<file path="src/rtl/comparator_seq_ctrl.sv">
// Sequential magnitude comparator: walks latched operands MSB-first in 2-bit
// slices through an external slice comparator and reports A==B / A>B / A<B.
//
// state   | meaning
// --------+------------------------------------------------------------
// IDLE    | waiting for start; last result held on e/g/l
// COMPARE | presenting slice idx of latched A/B, decoding slice result
// DONE    | one-cycle done pulse, then back to IDLE
module comparator_seq_ctrl #(
  parameter int WIDTH = 8
) (
  input  logic             clk,
  input  logic             rst_n,
  input  logic             start,
  input  logic [WIDTH-1:0] a,
  input  logic [WIDTH-1:0] b,
  output logic [1:0]       sl_a,
  output logic [1:0]       sl_b,
  input  logic             sl_e,
  input  logic             sl_g,
  input  logic             sl_l,
  output logic             busy,
  output logic             done,
  output logic             e,
  output logic             g,
  output logic             l
);

  localparam int NSL   = WIDTH / 2;
  localparam int IDX_W = (NSL > 1) ? $clog2(NSL) : 1;

  typedef enum logic [1:0] {IDLE, COMPARE, DONE} state_t;
  typedef enum logic [1:0] {DEC_EQ, DEC_GT, DEC_LT} dec_t;

  state_t           state;
  logic [WIDTH-1:0] a_q;
  logic [WIDTH-1:0] b_q;
  logic [IDX_W-1:0] idx;
  dec_t             dec;

  // Slice mux; idle slices read as zero so the external comparator sees a quiet bus.
  always_comb begin
    sl_a = 2'b00;
    sl_b = 2'b00;
    if (state == COMPARE) begin
      for (int i = 0; i < NSL; i++) begin
        if (idx == IDX_W'(i)) begin
          sl_a = a_q[2*i +: 2];
          sl_b = b_q[2*i +: 2];
        end
      end
    end
  end

  // Greater wins over less; with no flag asserted the slice counts as equal.
  always_comb begin
    dec = DEC_EQ;
    if (sl_g)      dec = DEC_GT;
    else if (sl_l) dec = DEC_LT;
    else if (sl_e) dec = DEC_EQ;
  end

  always_ff @(posedge clk or negedge rst_n) begin
    if (!rst_n) begin
      state <= IDLE;
      a_q   <= '0;
      b_q   <= '0;
      idx   <= '0;
      busy  <= 1'b0;
      done  <= 1'b0;
      e     <= 1'b0;
      g     <= 1'b0;
      l     <= 1'b0;
    end else begin
      case (state)
        IDLE: begin
          if (start) begin
            a_q   <= a;
            b_q   <= b;
            idx   <= IDX_W'(NSL - 1);
            e     <= 1'b0;
            g     <= 1'b0;
            l     <= 1'b0;
            busy  <= 1'b1;
            state <= COMPARE;
          end
        end
        COMPARE: begin
          case (dec)
            DEC_GT: begin
              g     <= 1'b1;
              busy  <= 1'b0;
              done  <= 1'b1;
              state <= DONE;
            end
            DEC_LT: begin
              l     <= 1'b1;
              busy  <= 1'b0;
              done  <= 1'b1;
              state <= DONE;
            end
            default: begin
              if (idx == '0) begin
                e     <= 1'b1;
                busy  <= 1'b0;
                done  <= 1'b1;
                state <= DONE;
              end else begin
                idx <= idx - IDX_W'(1);
              end
            end
          endcase
        end
        DONE: begin
          done  <= 1'b0;
          state <= IDLE;
        end
        default: begin
          busy  <= 1'b0;
          done  <= 1'b0;
          state <= IDLE;
        end
      endcase
    end
  end

endmodule

</file>
<file path="config.mk">
export PLATFORM = asap7
export DESIGN_NAME = comparator_seq_ctrl
export DESIGN_NICKNAME = d
export VERILOG_FILES = /design/src/rtl/comparator_seq_ctrl.sv
export SDC_FILE = /design/constraint.sdc
export NUM_CORES = 1
export LEC_CHECK = 0
export ABC_AREA = 1
export BUFFER_PORTS_ARGS = -buffer_cell BUFx4_ASAP7_75t_R
export CAP_MARGIN = 25
export CORE_MARGIN = 0.5
export CORE_UTILIZATION = 50
export CORNER = TC
export DETAILED_ROUTE_END_ITERATION = 12
export MAX_ROUTING_LAYER = M5
export PLACE_DENSITY = 0.82
export RECOVER_POWER = 50
export SLEW_MARGIN = 20
export SYNTH_ARGS = -nofsm -noshare
export SYNTH_HDL_FRONTEND = slang
export SYNTH_SLANG_ARGS = --single-unit
</file>
<file path="constraint.sdc">
# times in ps, capacitances in fF
create_clock -name clk -period 190 [get_ports clk]
set_input_delay 38 -clock clk [delete_from_list [all_inputs] [get_ports clk]]
set_output_delay 38 -clock clk [all_outputs]
set_load 3 [all_outputs]
</file>
==> reports/metrics.csv, run 1 <==
metric,value,unit
outcome,"complete, but fails checks",
failing checks,setup timing,
Post-DRT Antenna Nets,0,
RSZ-0062 raised after global routing,true,
Initial DRT Pass Iterations,2,
CP max stage delay,68,ps
initial core utilization,0.512,
Setup crit start kind,flip-flop,
fmax,3610,MHz
H-Tree Depth,1,
Synth Flop Type,DFFASRHQNx1,
# port buffers,29,
Async SR Flop Fraction,1.00,
DR WL M3,212,µm
GPL Wtd Cong,0.513,
Tot GR Track Use,0.126,
cell-by-cell trace of the critical path,BUFx6f > BUFx6f > AOI21x1 > INVx1 > OA21x2 > AOI21x1 > BUFx6f,
fill cell count,181,
Worst Setup Path Type,flip-flop to output pin,
worst reg2reg path depth,6,
# DRC,0,
Multi-input gate area,9.74,µm²
worst-margin pin slew,111,ps
"FF+latch count, synth",25,
final period utilization,1.46,
"CTS clk-pin slew, worst paths",45,ps
FF-to-FF Start,state[0],
"Remaining Overflow, GRT",0,
area share of the largest cell type after synthesis,0.475,
HPWL after DPL,273,µm
register area,9.48,µm²
"Setup violations, final",33,
clock skew,4.23,ps
worst hold path type,input port to flip-flop,
vias in the first global route,1476,
"most used cell, CP",BUFx6f,
cell taking the most area after synthesis,DFFASRHQNx1,
Syn Inst Count,134,
Netlist cell types,22,
die width,7.31,µm
"Hold Vio Cnt, Final",0,
total power,0.000911,W
root buffer cell,BUFx2,
# Max-Cap Violations,0,
crit-path leading delay family,buffers and inverters,
Clock Latency Late Sink,49,ps
hold path startpoint,b[0],
VDD IR max,10.1,mV
overall die height,7.31,µm
CTS tree,done,
M4 Routed Length,33,µm
clock buffer depth,2,
Leakage,24.8,nW
hold depth,2,
1st-iter DRT viols,44,
crit path time final,277,ps
worst path bufs/invs,4,
Worst Path Max Fanout,4,
Pwr per Cell Area,30400,mW/mm²
Layout Area Growth over Synthesis,50.2,%
Post-synth top cells,"DFFASRHQNx1 (25), NOR2x1 (24), INVx1 (17), AO21x2 (14), AOI21x1 (14)",
slowest cell on the critical path,DFFASRHQNx1,
Setup TNS,-942,ps
"Cell Area, Synth",19.9,µm²
Hold Worst Slack,6.38,ps
nets,240,
cts bufs inserted,3,
vias per cell,5.58,
Die Area,53.5,µm²
first-pass GRT wire length,626,µm
synth top area cells,"DFFASRHQNx1 (48%), NOR2x1 (11%), AOI21x1 (8.2%)",
Antenna diodes,0,
share of post-route cells with drive strength above 1,0.516,
Max-slew headroom,0.654,
pin count of the biggest net entering global routing,26,
Min-Delay Endpoint,b_q[0],
"Avg Cell Area, Syn",0.149,µm²
number of I/O pins,31,
Crit Reg-Reg Endpoint,a_q[1],
Yosys warning count,1,
total number of vias,1467,
WL per Instance,1.53,µm
Required @ worst endpoint,152,ps
clk sinks,25,
top layer in use,M5,
CP arrival,239,ps
Rows,23,
CP endpoint kind,output pin,
register area share after synthesis,0.475,
"count leader, synth",DFFASRHQNx1,
core area,38.9,µm²
R2R Setup Slk,-34,ps
wire length on M2,142,µm
total wire length,402,µm
Final Slew Violations,0,
final setup margin,-87.3,ps
metrics by stage:
stage	setup slack [ps]	instance area, µm²	std cells	util
2_1_floorplan	-23.7	21.5	158	-
3_3_place_gp	-30.0	26.8	245	0.689
3_5_place_dp	-31.2	26.8	245	0.689
4_1_cts	-85.3	28.8	259	0.739
5_1_grt	-94.0	29.9	263	0.769
6_report	-87.3	29.9	263	0.769
report_power, final:
part / switching, W / total (W) / leakage [nW] / internal [W]
Clock: 0.0000482 / 0.0000867 / 0.512 / 0.0000385
Sequential: 0.0000544 / 0.000286 / 4.28 / 0.000232
Combinational: 0.000254 / 0.000539 / 20.1 / 0.000285
Total: 0.000357 / 0.000911 / 24.8 / 0.000555
kinds of logic (layout without fill, tap and decap cells):
group | count (synthesis) | in the layout | share of synthesized area
AOI/OAI and AO/OA | 46 | 46 | 0.250
buffers and inverters | 24 | 83 | 0.0856
DFF | 25 | 25 | 0.475
other | 1 | 25 | 0.00219
and+or+nand+nor | 38 | 38 | 0.187
timing repair:
action	4_1_cts	5_1_grt
pin swaps	10	8
hold buffers	1	0
gates resized for setup	28	23
setup endpoints to repair	33	34
setup buffers	7	5
hold endpoints to repair	25	0
gates cloned	2	1
per-layer routing:
| metal | GRT usage | vias up |
|---|---|---|
| M7 | - | - |
| M6 | - | 0 |
| M5 | 0.0340 | 0 |
| M4 | 0.0131 | 19 |
| M3 | 0.210 | 84 |
| M2 | 0.213 | 794 |
| M1 | - | 570 |
worst max path at each step:
stage               startpoint       to  slack, ps  cells after the start
CTS                     idx[0]  sl_b[0]        -85                      7
global placement        idx[1]  sl_a[0]        -30                      5
floorplan             state[1]   a_q[5]        -24                      5
global route            idx[0]  sl_a[0]        -94                      7
finish                  idx[0]  sl_a[0]        -87                      7
detailed placement      idx[1]  sl_b[0]        -31                      5
state kept, by name (all words and copies together) (netlist names), 2 cells and up:
register and count:
idx 2, b_q 8, state 2, a_q 8
layout make-up:
| class | instances | area share |
|---|---|---|
| clock buffer | 4 | 0.0141 |
| timing repair inverter | 3 | 0.0117 |
| tie | 25 | 0.0365 |
| timing repair buffer | 58 | 0.217 |
| tap | 46 | 0.0448 |
| multi-input combinational | 84 | 0.325 |
| sequential | 25 | 0.317 |
| inverter | 18 | 0.0341 |
layout by cell type (no fill, tap or decap), types with 5 or more instances in the layout:
cell and n:
AO21x1 7, AO21x2 14, AOI21x1 14, BUFx2 5
BUFx3 17, BUFx4 19, BUFx6f 20, DFFASRHQNx1 25
INVx1 11, NAND2x1 5, NOR2x1 9, NOR2x2 15
TIEHIx1 25
(Power assumes the default switching activity.)
==> run 2, diff against run 1 <==
--- a/config.mk
+++ b/config.mk
@@ -9,3 +9,2 @@
 export BUFFER_PORTS_ARGS = -buffer_cell BUFx4_ASAP7_75t_R
-export CAP_MARGIN = 25
 export CORE_MARGIN = 0.5
==> constraint.sdc (replaced) <==
# times in ps, capacitances in fF
create_clock -name clk -period 190 [get_ports clk]
set_input_delay 9.5 -clock clk [delete_from_list [all_inputs] [get_ports clk]]
set_output_delay 9.5 -clock clk [all_outputs]
set_load 3 [all_outputs]
==> run 2 against run 1 <==
Effect of this change:
- the run still ends with setup timing unresolved
- die area unchanged
- worst setup slack gained 19 ps
- sequential power up 3%
- critical path type unchanged
- worst hold slack lost 3.9 ps
- global-route usage is 2.0 points higher
- sequential cell count did not move
- largest power group unchanged
- sequential share of layout area shrank 1.5 points
- count of clock-buffer cells in the layout unchanged
==> reports/metrics.csv, run 2 (same netlist as run 1, synthesis figures left out) <==
metric,value,unit,change
outcome,"complete, but fails checks",,unchanged
failing checks,setup timing,,unchanged
Layout Area Growth over Synthesis,57.6,%,was 50.2%
CP arrival,249,ps,was 239 ps
Pwr per Cell Area,27100,mW/mm²,was 30400 mW/mm²
pin count of the biggest net entering global routing,26,,unchanged
Setup crit start kind,flip-flop,,unchanged
Post-DP Area,26.4,µm²,was 26.8 µm²
clock skew,4.50,ps,was 4.23 ps
share of post-route cells with drive strength above 1,0.559,,was 0.516
Antenna diodes,0,,unchanged
HPWL after DPL,262,µm,was 273 µm
clk sinks,25,,unchanged
root buffer cell,BUFx2,,unchanged
H-Tree Depth,1,,unchanged
number of instances in the placed design,243,,was 245
Max-slew headroom,0.643,,was 0.654
number of I/O pins,31,,unchanged
"CTS clk-pin slew, worst paths",41,ps,was 45 ps
# DRC,0,,unchanged
internal power,0.000508,W,was 0.000555 W
"Remaining Overflow, GRT",0,,unchanged
GPL Wtd Cong,0.555,,was 0.513
final cell count without fillers,293,,was 263
Clock Power Share,0.080,,was 0.095
Post-DRT Antenna Nets,0,,unchanged
cts bufs inserted,3,,unchanged
Leakage,25.2,nW,was 24.8 nW
overall die height,7.31,µm,unchanged
VDD IR max,10.2,mV,was 10.1 mV
CP endpoint kind,output pin,,unchanged
"Hold Vio Cnt, Final",0,,unchanged
clock buffer depth,2,,unchanged
"most common cell after layout, fill and taps aside",BUFx2,,
Initial DRT Pass Iterations,3,,was 2
vias in the first global route,1612,,was 1476
initial core utilization,0.512,,unchanged
Comb pwr share,0.573,,was 0.591
core area,38.9,µm²,unchanged
worst-margin pin slew,114,ps,was 111 ps
die width,7.31,µm,unchanged
sequential power share,0.347,,was 0.314
Worst Setup Path Type,flip-flop to output pin,,unchanged
CTS tree,done,,unchanged
vias per cell,5.42,,was 5.58
first-pass GRT wire length,709,µm,was 626 µm
1st-iter DRT viols,31,,was 44
# port buffers,29,,unchanged
final period utilization,1.36,,was 1.46
"Setup violations, final",25,,was 33
RSZ-0062 raised after global routing,true,,unchanged
final setup margin,-68.7,ps,was -87.3 ps
Required @ worst endpoint,181,ps,was 152 ps
crit path time final,259,ps,was 277 ps
switching pwr,0.000343,W,was 0.000357 W
worst hold path type,input port to asynchronous set/reset pin,,was input port to flip-flop
Hold Worst Slack,2.45,ps,was 6.38 ps
Largest regs,"a_q x8, b_q x8",,unchanged
fmax,3870,MHz,was 3610 MHz
WL per Instance,1.40,µm,was 1.53 µm
Worst Path Max Fanout,5,,was 4
nets,270,,was 240
Final Slew Violations,0,,unchanged
most frequent cells in the layout,"BUFx2 (43), DFFASRHQNx1 (25), TIEHIx1 (25), BUFx4 (25)",,"was DFFASRHQNx1 (25), TIEHIx1 (25), BUFx6f (20)"
Clock Latency Late Sink,51,ps,was 49 ps
sw frac,0.403,,was 0.391
total number of vias,1589,,was 1467
Tot GR Track Use,0.146,,was 0.126
design area,31.4,µm²,was 29.9 µm²
# Max-Cap Violations,0,,unchanged
total wire length,411,µm,was 402 µm
Die Area,53.5,µm²,unchanged
Rows,23,,unchanged
==> run 2: cell types whose count changed in the layout (fill, tap and decap cells not counted), sizes merged <==
cell	change
BUF	+30
==> run 2: final cells by class <==
type                    count  area, µm²
flip-flops and latches     25       9.48
repair buffers             88       8.28
fillers                   154       7.49
tie cells                  25       1.09
clock buffers               4      0.292
well taps                  46       1.34
repair inverters            3      0.262
multi-input cells          84       9.68
inverters                  18      0.977
==> run 2: worst paths after layout <==
path                          start      end  slack (ps)  cells after the start
max                          idx[1]  sl_b[1]         -69                      6
min in group clk               b[1]   b_q[1]          13                      4
min                           rst_n        l           2                      3
min reg2reg                    busy     busy          54                      1
max in group asynchronous     rst_n        g         155                      3
max reg2reg                state[0]   a_q[2]         -17                      6
==> run 2: through the flow <==
step                worst slack [ps]   util  power (W)  setup TNS, ps
finish                         -68.7  0.807   0.000850           -460
global route                   -80.5  0.807   0.000880           -605
CTS                            -64.9  0.791   0.000824           -412
detailed placement             -14.9  0.678   0.000705           -177
global placement               -11.7  0.678   0.000697           -102
floorplan                      -23.7      -   0.000599           -355
==> run 2: timing repair <==
item / in CTS / in global routing
gates cloned: 3 / 0
setup buffers: 5 / 0
hold buffers: 38 / 1
gates resized for setup: 24 / 12
hold endpoints to repair: 43 / 1
pin swaps: 11 / 5
endpoints found under the setup margin: 26 / 28
==> run 2: metal layers <==
| layer | global-route usage | up-vias | wire (µm) |
|---|---|---|---|
| M6 | - | 0 | 0 |
| M3 | 0.262 | 91 | 237 |
| M2 | 0.218 | 851 | 129 |
| M4 | 0.0238 | 17 | 32 |
| M5 | 0.0357 | 0 | 11 |
| M1 | - | 630 | - |
| M7 | - | - | 0 |
==> run 2: critical path: stages, from the launching register on <==
cell and delay, ps:
DFFASRHQNx1 84, BUFx6f 32, AOI21x1 14, INVx1 12
OA21x2 19, AOI21x1 15, BUFx6f 20
==> run 2: power groups by stage <==
stage                     logic, W  clock network, W  registers [W]
after global placement    0.000405                 0       0.000292
after floorplan           0.000316                 0       0.000282
after CTS                 0.000469         0.0000686       0.000286
final                     0.000487         0.0000679       0.000295
after detailed placement  0.000412                 0       0.000293
after global routing      0.000507         0.0000746       0.000299
